### src/rtl/wback_pipe_if.sv
// Memory-stage to write-back bundle: me_* carry the instruction in, wb_* are
// pipeline controls, wr_* are the registered write-back results.
interface wback_pipe_if #(
  parameter int DATA_W = 32,
  parameter int REG_AW = 5
);
  localparam int OFS_W = $clog2(DATA_W / 8);

  logic              me_Valid;
  logic [DATA_W-1:0] me_ExtMemRdData;
  logic [DATA_W-1:0] me_ByData;
  logic              me_MemRegSel;
  logic [1:0]        me_LdSize;
  logic              me_LdSigned;
  logic [OFS_W-1:0]  me_ByteOfs;
  logic              me_RegWriteSel;
  logic [REG_AW-1:0] me_RegDest;
  logic              wb_Stall;
  logic              wb_Flush;
  logic [REG_AW-1:0] wr_RegDest;
  logic [DATA_W-1:0] wr_Data;
  logic              wr_RegWriteSel;
  logic              wr_Valid;
  logic              wr_AlignErr;

  modport master (
    output me_Valid, me_ExtMemRdData, me_ByData, me_MemRegSel, me_LdSize,
           me_LdSigned, me_ByteOfs, me_RegWriteSel, me_RegDest,
           wb_Stall, wb_Flush,
    input  wr_RegDest, wr_Data, wr_RegWriteSel, wr_Valid, wr_AlignErr
  );

  modport slave (
    input  me_Valid, me_ExtMemRdData, me_ByData, me_MemRegSel, me_LdSize,
           me_LdSigned, me_ByteOfs, me_RegWriteSel, me_RegDest,
           wb_Stall, wb_Flush,
    output wr_RegDest, wr_Data, wr_RegWriteSel, wr_Valid, wr_AlignErr
  );
endinterface

### src/rtl/wback_pipe.sv
// Write-back pipeline register: extracts and extends load data, flags
// misaligned loads and holds/flushes under pipeline control.
module wback_pipe #(
  parameter int DATA_W = 32,
  parameter int REG_AW = 5
) (
  input logic        clk,
  input logic        reset,
  wback_pipe_if.slave bus
);
  localparam int OFS_W = $clog2(DATA_W / 8);

  generate
    if (DATA_W != 32 && DATA_W != 64) begin : g_badWidth
      $error("wback_pipe: DATA_W must be 32 or 64");
    end
  endgenerate

  logic [OFS_W-1:0]  w_ofs;
  logic [DATA_W-1:0] w_shifted;
  logic [DATA_W-1:0] w_wordExt;
  logic [DATA_W-1:0] w_ext;
  logic [DATA_W-1:0] w_data;
  logic              w_misalign;
  logic              w_valid;
  logic              w_regWrite;

  logic [REG_AW-1:0] r_regDest;
  logic [DATA_W-1:0] r_data;
  logic              r_regWriteSel;
  logic              r_valid;
  logic              r_alignErr;

  assign w_ofs     = bus.me_ByteOfs;
  assign w_shifted = bus.me_ExtMemRdData >> {w_ofs, 3'b000};

  // A word is only a narrower lane on the 64-bit datapath.
  generate
    if (DATA_W == 64) begin : g_word64
      assign w_wordExt = {{(DATA_W-32){bus.me_LdSigned & w_shifted[31]}}, w_shifted[31:0]};
    end else begin : g_word32
      assign w_wordExt = w_shifted;
    end
  endgenerate

  always_comb begin
    w_ext = w_shifted;
    case (bus.me_LdSize)
      2'b00:   w_ext = {{(DATA_W-8){bus.me_LdSigned & w_shifted[7]}}, w_shifted[7:0]};
      2'b01:   w_ext = {{(DATA_W-16){bus.me_LdSigned & w_shifted[15]}}, w_shifted[15:0]};
      2'b10:   w_ext = w_wordExt;
      default: w_ext = w_shifted;
    endcase
  end

  // On 32 bits the dword encoding reduces to a word check, since |w_ofs covers it.
  always_comb begin
    w_misalign = 1'b0;
    if (bus.me_MemRegSel) begin
      case (bus.me_LdSize)
        2'b00:   w_misalign = 1'b0;
        2'b01:   w_misalign = w_ofs[0];
        2'b10:   w_misalign = |w_ofs[1:0];
        default: w_misalign = |w_ofs;
      endcase
    end
  end

  assign w_data     = bus.me_MemRegSel ? w_ext : bus.me_ByData;
  assign w_valid    = bus.me_Valid & ~bus.wb_Flush;
  assign w_regWrite = bus.me_RegWriteSel & w_valid & ~w_misalign & (|bus.me_RegDest);

  // Flush wins over stall; a stalled flush clears only the status bits.
  always_ff @(posedge clk or posedge reset) begin
    if (reset) begin
      r_regDest     <= '0;
      r_data        <= '0;
      r_regWriteSel <= 1'b0;
      r_valid       <= 1'b0;
      r_alignErr    <= 1'b0;
    end else if (!bus.wb_Stall) begin
      r_regDest     <= bus.me_RegDest;
      r_data        <= w_data;
      r_regWriteSel <= w_regWrite;
      r_valid       <= w_valid;
      r_alignErr    <= w_valid & w_misalign;
    end else if (bus.wb_Flush) begin
      r_regWriteSel <= 1'b0;
      r_valid       <= 1'b0;
      r_alignErr    <= 1'b0;
    end
  end

  assign bus.wr_RegDest     = r_regDest;
  assign bus.wr_Data        = r_data;
  assign bus.wr_RegWriteSel = r_regWriteSel;
  assign bus.wr_Valid       = r_valid;
  assign bus.wr_AlignErr    = r_alignErr;
endmodule

### src/flat_wrapper.sv
// flat-port wrapper written by rule: the top's interface ports become plain ports
module wback_pipe_flat 
#(
  parameter int DATA_W = 32,
  parameter int REG_AW = 5
)
  (clk, reset, bus_me_Valid, bus_me_ExtMemRdData, bus_me_ByData, bus_me_MemRegSel, bus_me_LdSize, bus_me_LdSigned, bus_me_ByteOfs, bus_me_RegWriteSel, bus_me_RegDest, bus_wb_Stall, bus_wb_Flush, bus_wr_RegDest, bus_wr_Data, bus_wr_RegWriteSel, bus_wr_Valid, bus_wr_AlignErr);
  wback_pipe_if #(.DATA_W(DATA_W), .REG_AW(REG_AW)) bus_i ();
  input logic clk;
  input logic reset;
  input wire logic [$bits(bus_i.me_Valid)-1:0] bus_me_Valid;
  input wire logic [$bits(bus_i.me_ExtMemRdData)-1:0] bus_me_ExtMemRdData;
  input wire logic [$bits(bus_i.me_ByData)-1:0] bus_me_ByData;
  input wire logic [$bits(bus_i.me_MemRegSel)-1:0] bus_me_MemRegSel;
  input wire logic [$bits(bus_i.me_LdSize)-1:0] bus_me_LdSize;
  input wire logic [$bits(bus_i.me_LdSigned)-1:0] bus_me_LdSigned;
  input wire logic [$bits(bus_i.me_ByteOfs)-1:0] bus_me_ByteOfs;
  input wire logic [$bits(bus_i.me_RegWriteSel)-1:0] bus_me_RegWriteSel;
  input wire logic [$bits(bus_i.me_RegDest)-1:0] bus_me_RegDest;
  input wire logic [$bits(bus_i.wb_Stall)-1:0] bus_wb_Stall;
  input wire logic [$bits(bus_i.wb_Flush)-1:0] bus_wb_Flush;
  output wire logic [$bits(bus_i.wr_RegDest)-1:0] bus_wr_RegDest;
  output wire logic [$bits(bus_i.wr_Data)-1:0] bus_wr_Data;
  output wire logic [$bits(bus_i.wr_RegWriteSel)-1:0] bus_wr_RegWriteSel;
  output wire logic [$bits(bus_i.wr_Valid)-1:0] bus_wr_Valid;
  output wire logic [$bits(bus_i.wr_AlignErr)-1:0] bus_wr_AlignErr;
  assign bus_i.me_Valid = bus_me_Valid;
  assign bus_i.me_ExtMemRdData = bus_me_ExtMemRdData;
  assign bus_i.me_ByData = bus_me_ByData;
  assign bus_i.me_MemRegSel = bus_me_MemRegSel;
  assign bus_i.me_LdSize = bus_me_LdSize;
  assign bus_i.me_LdSigned = bus_me_LdSigned;
  assign bus_i.me_ByteOfs = bus_me_ByteOfs;
  assign bus_i.me_RegWriteSel = bus_me_RegWriteSel;
  assign bus_i.me_RegDest = bus_me_RegDest;
  assign bus_i.wb_Stall = bus_wb_Stall;
  assign bus_i.wb_Flush = bus_wb_Flush;
  assign bus_wr_RegDest = bus_i.wr_RegDest;
  assign bus_wr_Data = bus_i.wr_Data;
  assign bus_wr_RegWriteSel = bus_i.wr_RegWriteSel;
  assign bus_wr_Valid = bus_i.wr_Valid;
  assign bus_wr_AlignErr = bus_i.wr_AlignErr;
  wback_pipe #(.DATA_W(DATA_W), .REG_AW(REG_AW)) u_core (.clk(clk), .reset(reset), .bus(bus_i));
endmodule
### config.mk
export PLATFORM = asap7
export DESIGN_NAME = wback_pipe_flat
export DESIGN_NICKNAME = d
export VERILOG_FILES = /design/src/rtl/wback_pipe_if.sv /design/src/rtl/wback_pipe.sv /design/src/flat_wrapper.sv
export SDC_FILE = /design/constraint.sdc
export NUM_CORES = 1
export LEC_CHECK = 0
export BUFFER_PORTS_ARGS = -buffer_cell BUFx2_ASAP7_75t_R
export CAP_MARGIN = 20
export CORE_MARGIN = 1
export CORE_UTILIZATION = 55
export CORNER = BC
export CTS_BUF_LIST = BUFx4_ASAP7_75t_R BUFx8_ASAP7_75t_R
export DETAILED_ROUTE_END_ITERATION = 16
export GPL_TIMING_DRIVEN = 0
export PLACE_DENSITY = 0.89
export SYNTH_ARGS = -nofsm -noshare
export SYNTH_HDL_FRONTEND = slang
export SYNTH_SLANG_ARGS = --single-unit
### constraint.sdc
# times in ps, capacitances in fF
create_clock -name clk -period 320 [get_ports clk]
set_input_delay 0 -clock clk [delete_from_list [all_inputs] [get_ports clk]]
set_output_delay 0 -clock clk [all_outputs]
set_load 2 [all_outputs]
==> flow_summary.html, run 1 <==
<table>
<tr><th>Metric</th><th>Value</th></tr>
<tr><th colspan="2">Die</th></tr>
<tr><td># IOs</td><td>approximately 120</td></tr>
<tr><td>Die Wd</td><td>between 10 and 15 um</td></tr>
<tr><td>Die Outline Area</td><td>107 um2</td></tr>
<tr><td>Area of the placeable core</td><td>around 67 um2</td></tr>
<tr><td>Die Y-Extent</td><td>just over 10 um</td></tr>
<tr><td>Row Count</td><td>30</td></tr>
<tr><td>Starting density of the core</td><td>a little under three fifths</td></tr>
<tr><th colspan="2">Clock network</th></tr>
<tr><td>Worst-skew pair later-pin latency</td><td>~43 ps</td></tr>
<tr><td>Buffer type at the clock tree root</td><td>BUFx4</td></tr>
<tr><td>Register clock-pin slew on the reported worst setup and hold paths</td><td>roughly 19 ps</td></tr>
<tr><td>Num Clock Sinks</td><td>40</td></tr>
<tr><td>Resize count post-CTS</td><td>0</td></tr>
<tr><td>H-tree lvl count</td><td>2</td></tr>
<tr><td>CTS tree</td><td>done</td></tr>
<tr><td>Inserted Clock Buffers</td><td>5</td></tr>
<tr><td>Number of buffers inserted by hold repair at cts</td><td>between 100 and 150</td></tr>
<tr><td>Post-CTS Repair Setup Buffers</td><td>0</td></tr>
<tr><td>Clock Tree Buf Depth</td><td>2</td></tr>
<tr><th colspan="2">Placed design</th></tr>
<tr><td>Final weighted congestion in routability-driven placement</td><td>0.570</td></tr>
<tr><td>Detailed placement HPWL</td><td>roughly 850 um</td></tr>
<tr><td>Total of buffers placed on input and output ports</td><td>between 100 and 150</td></tr>
<tr><td>Post-placement worst setup slack</td><td>~160 ps</td></tr>
<tr><th colspan="2">Worst setup path</th></tr>
<tr><td>Worst Setup Path Type</td><td>input pin to register</td></tr>
<tr><td>Crit path required time</td><td>between 300 and 400 ps</td></tr>
<tr><td>Crit path DAT</td><td>169 ps</td></tr>
<tr><td>Setup crit end kind</td><td>register</td></tr>
<tr><td>Crit start category</td><td>input pin</td></tr>
<tr><td>Crit Path Max Fanout</td><td>10</td></tr>
<tr><th colspan="2">Synth</th></tr>
<tr><td>Synth warnings</td><td>1</td></tr>
<tr><td>Average cell area after synthesis</td><td>0.131 um2</td></tr>
<tr><td>Part of the Yosys area used for sequential elements</td><td>just under 40%</td></tr>
<tr><td>Post-Synthesis Cells</td><td>a little under 300</td></tr>
<tr><td>Area of the mapped netlist</td><td>approximately 38 um2</td></tr>
<tr><td>Area share of the leading cell type in the synthesized netlist</td><td>approximately 40%</td></tr>
<tr><td>Post-synthesis register bit count</td><td>40</td></tr>
<tr><td>Most area-hungry cell type in the Yosys netlist</td><td>DFFASRHQNx1</td></tr>
<tr><td>Count of different cell masters after synthesis</td><td>29</td></tr>
<tr><td>Ranking of synthesized cells by area</td><td>DFFASRHQNx1 (40%), AO21x1 (12%), OA22x2 (9.2%)</td></tr>
<tr><th colspan="2">Timing</th></tr>
<tr><td>Sum of negative setup slack</td><td>0 ps</td></tr>
<tr><td>Final number of hold-violating endpoints</td><td>0</td></tr>
<tr><td>Period Utilization, post-route</td><td>43.3%</td></tr>
<tr><td>Relative slew slack</td><td>between 50% and 60%</td></tr>
<tr><td>Post-route minimum period</td><td>between 100 and 150 ps</td></tr>
<tr><td>Fmax achieved</td><td>a little over 7 GHz</td></tr>
<tr><td>Slew at the pin closest to its max-slew limit</td><td>~140 ps</td></tr>
<tr><td>Number of max-slew violations in the final report</td><td>0</td></tr>
<tr><td>Setup slack after layout</td><td>approximately 180 ps</td></tr>
<tr><td>RSZ-0062 raised after global routing</td><td>no</td></tr>
<tr><td>Number of failing setup endpoints in the final timing report</td><td>0</td></tr>
<tr><td>Clock Skew</td><td>0 ps</td></tr>
<tr><th colspan="2">Drt</th></tr>
<tr><td>Via/cell ratio</td><td>~7.1</td></tr>
<tr><td>Detailed-route wire length</td><td>1.39 mm</td></tr>
<tr><td>Drt initial violations</td><td>78</td></tr>
<tr><td>Vias</td><td>4,454</td></tr>
<tr><td>Post-DR wirelength/cell</td><td>roughly 2.2 um</td></tr>
<tr><td>Drc violations</td><td>0</td></tr>
<tr><td>Pre-antenna DRT Iters</td><td>4</td></tr>
<tr><td>Count of nets left with antenna violations after detail routing</td><td>0</td></tr>
<tr><th colspan="2">Power</th></tr>
<tr><td>Leakage power total</td><td>around 30 nW</td></tr>
<tr><td>Maximum ir drop on the vdd rail</td><td>approximately 3.1 mV</td></tr>
<tr><td>Power per unit of standard cell area</td><td>roughly 9100 nW/um2</td></tr>
<tr><td>Overall Power</td><td>0.541 mW</td></tr>
<tr><th colspan="2">Job</th></tr>
<tr><td>Max-cap violations</td><td>0</td></tr>
<tr><th colspan="2">Cells and area</th></tr>
<tr><td>Antenna diode count</td><td>0</td></tr>
<tr><td>Fraction of final layout cells with drive strength greater than 1</td><td>between 60% and 70%</td></tr>
<tr><td>Layout-stage area growth over the synthesis result</td><td>56.4%</td></tr>
<tr><td>Layout Nets</td><td>between 600 and 700</td></tr>
<tr><td>Multi-input gate area</td><td>~19 um2</td></tr>
<tr><td>Number of inserted filler cells in the final layout</td><td>239</td></tr>
<tr><td>Sequential cell area in the final layout</td><td>between 15 and 20 um2</td></tr>
<tr><th colspan="2">Global routing</th></tr>
<tr><td>All-Layer GR Usage</td><td>between 10 and 15%</td></tr>
<tr><td>GRT Residual Overflow</td><td>0</td></tr>
<tr><td>Most crowded layer after global routing</td><td>M3</td></tr>
<tr><td>Number of global-route vias before repair</td><td>4,051</td></tr>
<tr><td>Wire length of the first global-routing pass</td><td>~1.9 mm</td></tr>
<tr><td>M3 Resource Use GR</td><td>a little under a third</td></tr>
<tr><td>Largest net degree at the start of global routing</td><td>23</td></tr>
<tr><td>M2 Use GR</td><td>between 20% and 30%</td></tr>
<tr><td>M4 track utilization from global routing</td><td>roughly 4.4%</td></tr>
<tr><th colspan="2">Worst hold path</th></tr>
<tr><td>Hold/Removal Path Class</td><td>input pin to register</td></tr>
<tr><th colspan="2">Status</th></tr>
<tr><td>Status</td><td>finished clean</td></tr>
</table>
==> critical path: stages <==
cell     delay (ps)
BUFx6f           12
INVx2             8
BUFx4f           18
BUFx2            26
AND3x1           34
AO32x1           27
OA222x2          26
BUFx2            14
==> Yosys cell counts, drive strengths merged <==
master and number:
AND5 1, AO22 1, OA211 8, AO211 1, AO33 1, AO221 1, AND3 3, TIEHI 1
OA22 24, NAND2 4, AO32 7, OR2 9, BUF 19, AND2 31, DFFASRHQN 40, OA21 18
OA222 7, AND4 5, NOR2 3, INV 47, OR4 1, OR3 2, OR5 1, AO21 55
==> sequential cells by signal, summed over array words and instances (netlist names) <==
name and cells:
u_core.bus.wr_AlignErr 1, u_core.bus.wr_Data 32, u_core.bus.wr_RegDest 5, u_core.bus.wr_RegWriteSel 1, u_core.bus.wr_Valid 1
==> layout make-up <==
cell class	instances	area share, %
timing repair buffer	234	28.9
tap	60	2.94
multi-input combinational	183	32.3
clock buffer	5	0.856
inverter	47	3.47
clock inverter	3	0.440
tie	40	2.94
sequential	40	25.4
buffer	19	2.64
==> path summary, 6_finish.rpt <==
check	cells after the start	slack (ps)	start	endpoint
max in group asynchronous	5	249	reset	u_core.bus.wr_Data[3]
min in group asynchronous	4	10	reset	u_core.bus.wr_Valid
worst max register to register	4	206	u_core.bus.wr_Data[20]	u_core.bus.wr_Data[20]
worst min register to register	2	49	u_core.bus.wr_Data[7]	u_core.bus.wr_Data[7]
worst min-delay path	4	0.5	bus_me_ExtMemRdData[31]	u_core.bus.wr_Data[31]
worst max-delay path	8	182	bus_me_ByteOfs[1]	u_core.bus.wr_Data[11]
==> stage by stage <==
stage               utilization, %  cells  instance area (um2)  hold slack, ps
detailed placement            75.4    508                 50.4            12.1
global placement              75.0    507                 50.2            11.5
global route                  89.0    631                 59.6           0.254
CTS                           88.1    622                 58.9           -8.92
floorplan                        -    329                 39.8           -4.35
finish                        89.0    631                 59.6           0.477
==> placed cells by master, fill, tap and decap left out, types with 2 or more instances in the layout <==
| cell type | instances |
|---|---|
| INVx1 | 46 |
| DFFASRHQNx1 | 40 |
| OA222x2 | 7 |
| OA22x2 | 24 |
| NAND2x1 | 4 |
| TIEHIx1 | 40 |
| AND4x1 | 5 |
| BUFx4 | 5 |
| AO21x1 | 54 |
| OA21x2 | 18 |
| OA211x2 | 8 |
| OR2x2 | 9 |
| OR3x1 | 2 |
| AND3x1 | 3 |
| AND2x2 | 30 |
| NOR2x1 | 3 |
| BUFx2 | 249 |
| AO32x1 | 7 |
| BUFx6f | 2 |
==> metal layers <==
metal,wire length (um),vias up
M6,1,0
M1,-,1542
M7,0,-
M3,710,545
M5,99,2
M2,362,2252
M4,215,113
==> logic make-up (layout without fill, tap and decap cells) <==
logic type,count (synthesis),in the layout,share of synthesized area [%]
compound gates,123,123,36.2
simple gates,60,60,14.3
buf+inv,66,308,9.56
flops,40,40,39.8
other cells,1,40,0.115
==> where the power goes <==
part	switching [mW]	total [mW]	internal, mW
combinational	0.107	0.237	0.130
sequential	0.00775	0.188	0.180
clock	0.0726	0.116	0.0439
Power figures use the tool's default switching activity.
==> inputs of run 2 (changes only) <==
Settings changed: CORE_UTILIZATION 55 to 46, PLACE_DENSITY 0.89 to 0.79.
Clock period 320 ps to 120 ps, I/O delays scaled along.
==> flow_summary.html, run 2 (synthesized netlist as in run 1, its figures left out) <==
<table>
<tr><th>Metric</th><th>Value</th></tr>
<tr><th colspan="2">Worst setup path</th></tr>
<tr><td>Worst setup path startpoint</td><td>u_core.bus.wr_Data[20]</td></tr>
<tr><td>Critical path destination</td><td>bus_wr_Data[20]</td></tr>
<tr><td>Reg2Reg Capture Point</td><td>u_core.bus.wr_Data[27]</td></tr>
<tr><td>Worst Setup Path Type</td><td>register to output pin</td></tr>
<tr><td>Crit path required time</td><td>120 ps</td></tr>
<tr><td>Crit Path Max Fanout</td><td>2</td></tr>
<tr><td>Crit start category</td><td>register</td></tr>
<tr><td>Reg2reg path depth</td><td>4</td></tr>
<tr><td>Crit path DAT</td><td>between 100 and 150 ps</td></tr>
<tr><td>Launch point of the worst reg-to-reg path</td><td>u_core.bus.wr_Data[27]</td></tr>
<tr><td>Setup crit end kind</td><td>output pin</td></tr>
<tr><td>Reg2Reg Setup Slack</td><td>about 12 ps</td></tr>
<tr><th colspan="2">Global routing</th></tr>
<tr><td>All-Layer GR Usage</td><td>11.7%</td></tr>
<tr><td>Largest net degree at the start of global routing</td><td>22</td></tr>
<tr><td>Number of global-route vias before repair</td><td>~3.8k</td></tr>
<tr><td>GRT Residual Overflow</td><td>0</td></tr>
<tr><td>Wire length of the first global-routing pass</td><td>approximately 1.8 mm</td></tr>
<tr><th colspan="2">Cells and area</th></tr>
<tr><td>Final design area excluding fillers</td><td>~60 um2</td></tr>
<tr><td>Antenna diode count</td><td>0</td></tr>
<tr><td>Flip-flop count of the largest register after layout</td><td>32</td></tr>
<tr><td>Highest-count cells in the layout ignoring fill and taps</td><td>BUFx2 (246), AO21x1 (54), INVx1 (46)</td></tr>
<tr><td>Layout Nets</td><td>649</td></tr>
<tr><td>Leading cell type in the layout, fill and taps excluded</td><td>BUFx2</td></tr>
<tr><td>Layout-stage area growth over the synthesis result</td><td>57.6%</td></tr>
<tr><td>Fraction of final layout cells with drive strength greater than 1</td><td>around 64%</td></tr>
<tr><td>Number of inserted filler cells in the final layout</td><td>roughly 400</td></tr>
<tr><th colspan="2">Power</th></tr>
<tr><td>Power per unit of standard cell area</td><td>24,000 nW/um2</td></tr>
<tr><td>Overall Power</td><td>about 1.4 mW</td></tr>
<tr><td>Maximum ir drop on the vdd rail</td><td>8.10 mV</td></tr>
<tr><td>Leakage power total</td><td>just over 30 nW</td></tr>
<tr><th colspan="2">Placed design</th></tr>
<tr><td>Detailed placement HPWL</td><td>about 860 um</td></tr>
<tr><td>Total of buffers placed on input and output ports</td><td>between 100 and 150</td></tr>
<tr><td>Placed Instance Area</td><td>~51 um2</td></tr>
<tr><td>Final weighted congestion in routability-driven placement</td><td>about 0.57</td></tr>
<tr><th colspan="2">Drt</th></tr>
<tr><td>Post-DR wirelength/cell</td><td>~1.9 um</td></tr>
<tr><td>Drt initial violations</td><td>slightly above 60</td></tr>
<tr><td>Pre-antenna DRT Iters</td><td>3</td></tr>
<tr><td>Vias</td><td>~4.0k</td></tr>
<tr><td>Detailed-route wire length</td><td>between 1 and 1.5 mm</td></tr>
<tr><td>Via/cell ratio</td><td>6.29</td></tr>
<tr><td>WL M2</td><td>around 370 um</td></tr>
<tr><td>Count of nets left with antenna violations after detail routing</td><td>0</td></tr>
<tr><td>Detail Route M4 WL</td><td>approximately 170 um</td></tr>
<tr><td>Drc violations</td><td>0</td></tr>
<tr><td>M3 wire len</td><td>585 um</td></tr>
<tr><th colspan="2">Clock network</th></tr>
<tr><td>H-tree lvl count</td><td>2</td></tr>
<tr><td>CTS tree</td><td>done</td></tr>
<tr><td>Num Clock Sinks</td><td>40</td></tr>
<tr><td>Resize count post-CTS</td><td>0</td></tr>
<tr><td>Buffer type at the clock tree root</td><td>BUFx4</td></tr>
<tr><td>Worst-skew pair later-pin latency</td><td>42 ps</td></tr>
<tr><td>Post-CTS Repair Setup Buffers</td><td>0</td></tr>
<tr><td>Clock Tree Buf Depth</td><td>2</td></tr>
<tr><td>Inserted Clock Buffers</td><td>5</td></tr>
<tr><td>Register clock-pin slew on the reported worst setup and hold paths</td><td>between 15 and 20 ps</td></tr>
<tr><th colspan="2">Die</th></tr>
<tr><td>Die Wd</td><td>about 11 um</td></tr>
<tr><td># IOs</td><td>121</td></tr>
<tr><td>Row Count</td><td>33</td></tr>
<tr><td>Starting density of the core</td><td>a little under half</td></tr>
<tr><td>Die Y-Extent</td><td>roughly 11 um</td></tr>
<tr><td>Die Outline Area</td><td>about 120 um2</td></tr>
<tr><td>Area of the placeable core</td><td>just over 80 um2</td></tr>
<tr><th colspan="2">Timing</th></tr>
<tr><td>Post-route minimum period</td><td>116 ps</td></tr>
<tr><td>Clock Skew</td><td>0 ps</td></tr>
<tr><td>Fmax achieved</td><td>slightly below 9 GHz</td></tr>
<tr><td>Number of max-slew violations in the final report</td><td>0</td></tr>
<tr><td>Slew at the pin closest to its max-slew limit</td><td>138 ps</td></tr>
<tr><td>Sum of negative setup slack</td><td>0 ps</td></tr>
<tr><td>Period Utilization, post-route</td><td>just under 100%</td></tr>
<tr><td>Final number of hold-violating endpoints</td><td>4</td></tr>
<tr><td>RSZ-0062 raised after global routing</td><td>no</td></tr>
<tr><td>Relative slew slack</td><td>56.9%</td></tr>
<tr><td>Worst hold slack across all endpoints</td><td>-2.34 ps</td></tr>
<tr><td>Number of failing setup endpoints in the final timing report</td><td>0</td></tr>
<tr><th colspan="2">Status</th></tr>
<tr><td>Violations in the final reports</td><td>hold timing</td></tr>
<tr><td>Status</td><td>finished with violations</td></tr>
<tr><th colspan="2">Job</th></tr>
<tr><td>Max-cap violations</td><td>0</td></tr>
<tr><th colspan="2">Worst hold path</th></tr>
<tr><td>Hold/Removal Path Class</td><td>input pin to async pin</td></tr>
</table>
[run 2: per-stage QoR]
step | setup slack (ps) | util (%) | instances
6_report | 4.46 | 74.3 | 635
3_3_place_gp | -32.2 | 62.7 | 513
4_1_cts | 6.25 | 73.6 | 627
2_1_floorplan | -17.7 | - | 329
5_1_grt | 0.182 | 74.3 | 635
3_5_place_dp | -34.0 | 63.1 | 514
[run 2: how the worst min path moves through the flow]
stage,end,cells past startpoint
6_report,u_core.bus.wr_Data[19],3
5_1_grt,u_core.bus.wr_AlignErr,5
4_1_cts,u_core.bus.wr_Data[28],4
3_5_place_dp,u_core.bus.wr_AlignErr,2
3_3_place_gp,u_core.bus.wr_Valid,2
2_1_floorplan,u_core.bus.wr_AlignErr,1
[run 2: routing by layer]
metal / track usage, % / share of wire (%) / vias to the layer above
M1: - / - / 1538
M2: 23.4 / 31 / 2056
M3: 24.7 / 49 / 332
M4: 4.99 / 14 / 67
M5: 4.10 / 5.4 / 0
M6: 0 / 0 / 0
M7: 0 / 0 / -
[run 2: where the power goes]
| part | switching, mW | internal [mW] | leakage [nW] |
|---|---|---|---|
| Sequential | 0.0181 | 0.481 | 4.74 |
| Clock | 0.182 | 0.149 | 0.663 |
| Combinational | 0.268 | 0.344 | 25.2 |
| Total | 0.468 | 0.974 | 30.6 |
[run 2: repair_timing]
action | in CTS | in global routing
endpoints found under the hold margin | 59 | 8
hold buffers | 105 | 8
endpoints found under the setup margin | 0 | 0
[run 2: area by class of cell]
class                           count  area (um2)  area share, %
Inverter                           47        2.07           3.45
Multi-Input combinational cell    183        19.4           32.3
Timing Repair Buffer              232        17.1           28.5
Clock inverter                      2       0.175          0.291
Tap cell                           66        1.92           3.20
Tie cell                           40        1.75           2.91
Clock buffer                        6       0.685           1.14
Sequential cell                    40        15.2           25.2
Buffer                             19        1.79           2.99
[run 2: worst max-delay path: stages (launching register included)]
cell and delay (ps):
DFFASRHQNx1 43, INVx1 12, BUFx2 17
==> inputs of run 3 (changes only) <==
Settings changed: CORE_MARGIN 1 to 3, PLACE_DENSITY 0.79 to default, PLACE_DENSITY_LB_ADDON from default to 0.25.
==> flow_summary.html, run 3 (synthesized netlist as in run 1, its figures left out) <==
<table>
<tr><th>Metric</th><th>Value</th></tr>
<tr><th colspan="2">Placed design</th></tr>
<tr><td>Post-placement worst setup slack</td><td>-33.4 ps</td></tr>
<tr><td>Detailed placement HPWL</td><td>~1.1 mm</td></tr>
<tr><td>Final weighted congestion in routability-driven placement</td><td>roughly 0.56</td></tr>
<tr><td>Placed insts</td><td>between 500 and 600</td></tr>
<tr><td>Total of buffers placed on input and output ports</td><td>between 100 and 150</td></tr>
<tr><th colspan="2">Cells and area</th></tr>
<tr><td>Leading cell type in the layout, fill and taps excluded</td><td>BUFx2</td></tr>
<tr><td>Sequential cell area in the final layout</td><td>15.2 um2</td></tr>
<tr><td>Antenna diode count</td><td>0</td></tr>
<tr><td>Flip-flop count of the largest register after layout</td><td>32</td></tr>
<tr><td>Highest-count cells in the layout ignoring fill and taps</td><td>BUFx2 (245), AO21x1 (54), INVx1 (46)</td></tr>
<tr><td>Number of inserted filler cells in the final layout</td><td>430</td></tr>
<tr><td>Fraction of final layout cells with drive strength greater than 1</td><td>a little under two thirds</td></tr>
<tr><td>Layout Nets</td><td>around 650</td></tr>
<tr><td>Layout-stage area growth over the synthesis result</td><td>57.3%</td></tr>
<tr><td>Multi-input gate area</td><td>between 15 and 20 um2</td></tr>
<tr><td>Final std cells w/o fill</td><td>about 630</td></tr>
<tr><th colspan="2">Timing</th></tr>
<tr><td>Number of max-slew violations in the final report</td><td>0</td></tr>
<tr><td>Number of failing setup endpoints in the final timing report</td><td>0</td></tr>
<tr><td>Final number of hold-violating endpoints</td><td>2</td></tr>
<tr><td>Slew at the pin closest to its max-slew limit</td><td>roughly 130 ps</td></tr>
<tr><td>RSZ-0062 raised after global routing</td><td>no</td></tr>
<tr><td>Clock Skew</td><td>0 ps</td></tr>
<tr><td>Fmax achieved</td><td>8.63 GHz</td></tr>
<tr><td>Post-route minimum period</td><td>116 ps</td></tr>
<tr><td>Worst hold slack across all endpoints</td><td>-0.861 ps</td></tr>
<tr><td>Setup slack after layout</td><td>~4.1 ps</td></tr>
<tr><td>Relative slew slack</td><td>about three fifths</td></tr>
<tr><td>Period Utilization, post-route</td><td>96.6%</td></tr>
<tr><th colspan="2">Power</th></tr>
<tr><td>Gate power share</td><td>42.4%</td></tr>
<tr><td>Share of total power in the clock network</td><td>between 20% and 30%</td></tr>
<tr><td>Leakage power total</td><td>~30 nW</td></tr>
<tr><td>Share of total power consumed by net switching</td><td>32.0%</td></tr>
<tr><td>Net Sw Power</td><td>approximately 0.46 mW</td></tr>
<tr><td>Cell internal pwr</td><td>between 0.9 and 1 mW</td></tr>
<tr><td>Part of the power in registers</td><td>between 30% and 40%</td></tr>
<tr><td>Maximum ir drop on the vdd rail</td><td>approximately 7.7 mV</td></tr>
<tr><td>Power per unit of standard cell area</td><td>about 24,000 nW/um2</td></tr>
<tr><th colspan="2">Die</th></tr>
<tr><td>Row Count</td><td>32</td></tr>
<tr><td>Die Y-Extent</td><td>15.1 um</td></tr>
<tr><td># IOs</td><td>~120</td></tr>
<tr><td>Starting density of the core</td><td>around half</td></tr>
<tr><td>Area of the placeable core</td><td>just under 80 um2</td></tr>
<tr><td>Die Wd</td><td>roughly 15 um</td></tr>
<tr><td>Die Outline Area</td><td>around 230 um2</td></tr>
<tr><th colspan="2">Clock network</th></tr>
<tr><td>H-tree lvl count</td><td>2</td></tr>
<tr><td>Post-CTS Repair Setup Buffers</td><td>0</td></tr>
<tr><td>CTS tree</td><td>done</td></tr>
<tr><td>Buffer type at the clock tree root</td><td>BUFx4</td></tr>
<tr><td>Register clock-pin slew on the reported worst setup and hold paths</td><td>approximately 18 ps</td></tr>
<tr><td>Worst-skew pair later-pin latency</td><td>roughly 42 ps</td></tr>
<tr><td>Inserted Clock Buffers</td><td>5</td></tr>
<tr><td>Num Clock Sinks</td><td>40</td></tr>
<tr><td>Clock Tree Buf Depth</td><td>2</td></tr>
<tr><td>Number of buffers inserted by hold repair at cts</td><td>approximately 110</td></tr>
<tr><td>Resize count post-CTS</td><td>0</td></tr>
<tr><th colspan="2">Global routing</th></tr>
<tr><td>GRT Residual Overflow</td><td>0</td></tr>
<tr><td>M4 track utilization from global routing</td><td>approximately 4.5%</td></tr>
<tr><td>M2 Use GR</td><td>a little over an eighth</td></tr>
<tr><td>Wire length of the first global-routing pass</td><td>roughly 2.1 mm</td></tr>
<tr><td>Most crowded layer after global routing</td><td>M3</td></tr>
<tr><td>M3 Resource Use GR</td><td>roughly 14%</td></tr>
<tr><td>All-Layer GR Usage</td><td>under 10%</td></tr>
<tr><td>Number of global-route vias before repair</td><td>approximately 4k</td></tr>
<tr><td>Largest net degree at the start of global routing</td><td>23</td></tr>
<tr><th colspan="2">Worst setup path</th></tr>
<tr><td>Reg2Reg Setup Slack</td><td>around 13 ps</td></tr>
<tr><td>Crit Path Max Fanout</td><td>10</td></tr>
<tr><td>Worst Setup Path Type</td><td>input pin to register</td></tr>
<tr><td>Crit start category</td><td>input pin</td></tr>
<tr><td>Crit path required time</td><td>between 100 and 150 ps</td></tr>
<tr><td>Crit path DAT</td><td>145 ps</td></tr>
<tr><td>Setup crit end kind</td><td>register</td></tr>
<tr><th colspan="2">Drt</th></tr>
<tr><td>Drc violations</td><td>0</td></tr>
<tr><td>Detailed-route wire length</td><td>1.45 mm</td></tr>
<tr><td>Count of nets left with antenna violations after detail routing</td><td>0</td></tr>
<tr><td>Via/cell ratio</td><td>6.33</td></tr>
<tr><td>Pre-antenna DRT Iters</td><td>4</td></tr>
<tr><td>Post-DR wirelength/cell</td><td>~2.3 um</td></tr>
<tr><td>Vias</td><td>4,000</td></tr>
<tr><td>Drt initial violations</td><td>145</td></tr>
<tr><th colspan="2">Worst hold path</th></tr>
<tr><td>Hold/Removal Path Class</td><td>input pin to register</td></tr>
<tr><th colspan="2">Status</th></tr>
<tr><td>Violations in the final reports</td><td>hold timing</td></tr>
<tr><td>Status</td><td>finished with violations</td></tr>
<tr><th colspan="2">Job</th></tr>
<tr><td>Max-cap violations</td><td>0</td></tr>
</table>
==> run 3: cell count changes in the layout (fill, tap and decap cells not counted), sizes merged <==
cell | previous run | this run
INV | 49 | 48
==> run 3: stage by stage <==
step | total power, mW | utilization (%) | instance area (um2) | TNS [ps] | hold WS (ps)
finish | 1.45 | 76.5 | 60.0 | 0 | -0.861
global route | 1.50 | 76.5 | 60.0 | 0 | 0.280
CTS | 1.44 | 75.9 | 59.5 | 0 | -2.92
detailed placement | 1.03 | 65.0 | 50.9 | -823 | 12.6
global placement | 1.02 | 64.6 | 50.7 | -799 | 11.6
floorplan | 0.849 | - | 40.2 | -262 | -4.35
==> run 3: final timing paths <==
path / startpoint / end / cells after the start
max: bus_wb_Stall / u_core.bus.wr_Data[8] / 6
min: bus_me_ExtMemRdData[20] / u_core.bus.wr_Data[20] / 4
max reg2reg: u_core.bus.wr_Data[29] / u_core.bus.wr_Data[29] / 4
min reg2reg: u_core.bus.wr_Data[5] / u_core.bus.wr_Data[5] / 2
max in group asynchronous: reset / u_core.bus.wr_Data[30] / 5
min in group asynchronous: reset / u_core.bus.wr_RegDest[1] / 4
==> run 3: power groups by stage <==
stage	Combinational, mW	Sequential (mW)	Clock, mW
final	0.616	0.500	0.336
after global routing	0.645	0.502	0.348
after CTS	0.607	0.500	0.337
after detailed placement	0.516	0.511	0
after global placement	0.507	0.511	0
after floorplan	0.339	0.509	0
==> run 3: routing by layer <==
metal,part of all wire (%),wire length [um]
M2,29,417
M3,46,661
M4,16,230
M5,9.8,142
M6,0,0
M7,0,0
==> run 3: critical path, cell delays in order <==
cell and delay [ps]:
BUFx2 21, INVx1 20, NAND2x1 33, OR3x2 28
OA222x2 27, BUFx2 13
==> run 3: area by class of cell <==
| class | instances | area share, % |
|---|---|---|
| Sequential cell | 40 | 25.3 |
| Tap cell | 64 | 3.11 |
| Buffer | 19 | 2.99 |
| Timing Repair Buffer | 231 | 28.4 |
| Clock inverter | 1 | 0.146 |
| Clock buffer | 7 | 1.31 |
| Multi-Input combinational cell | 183 | 32.4 |
| Tie cell | 40 | 2.92 |
| Inverter | 47 | 3.45 |
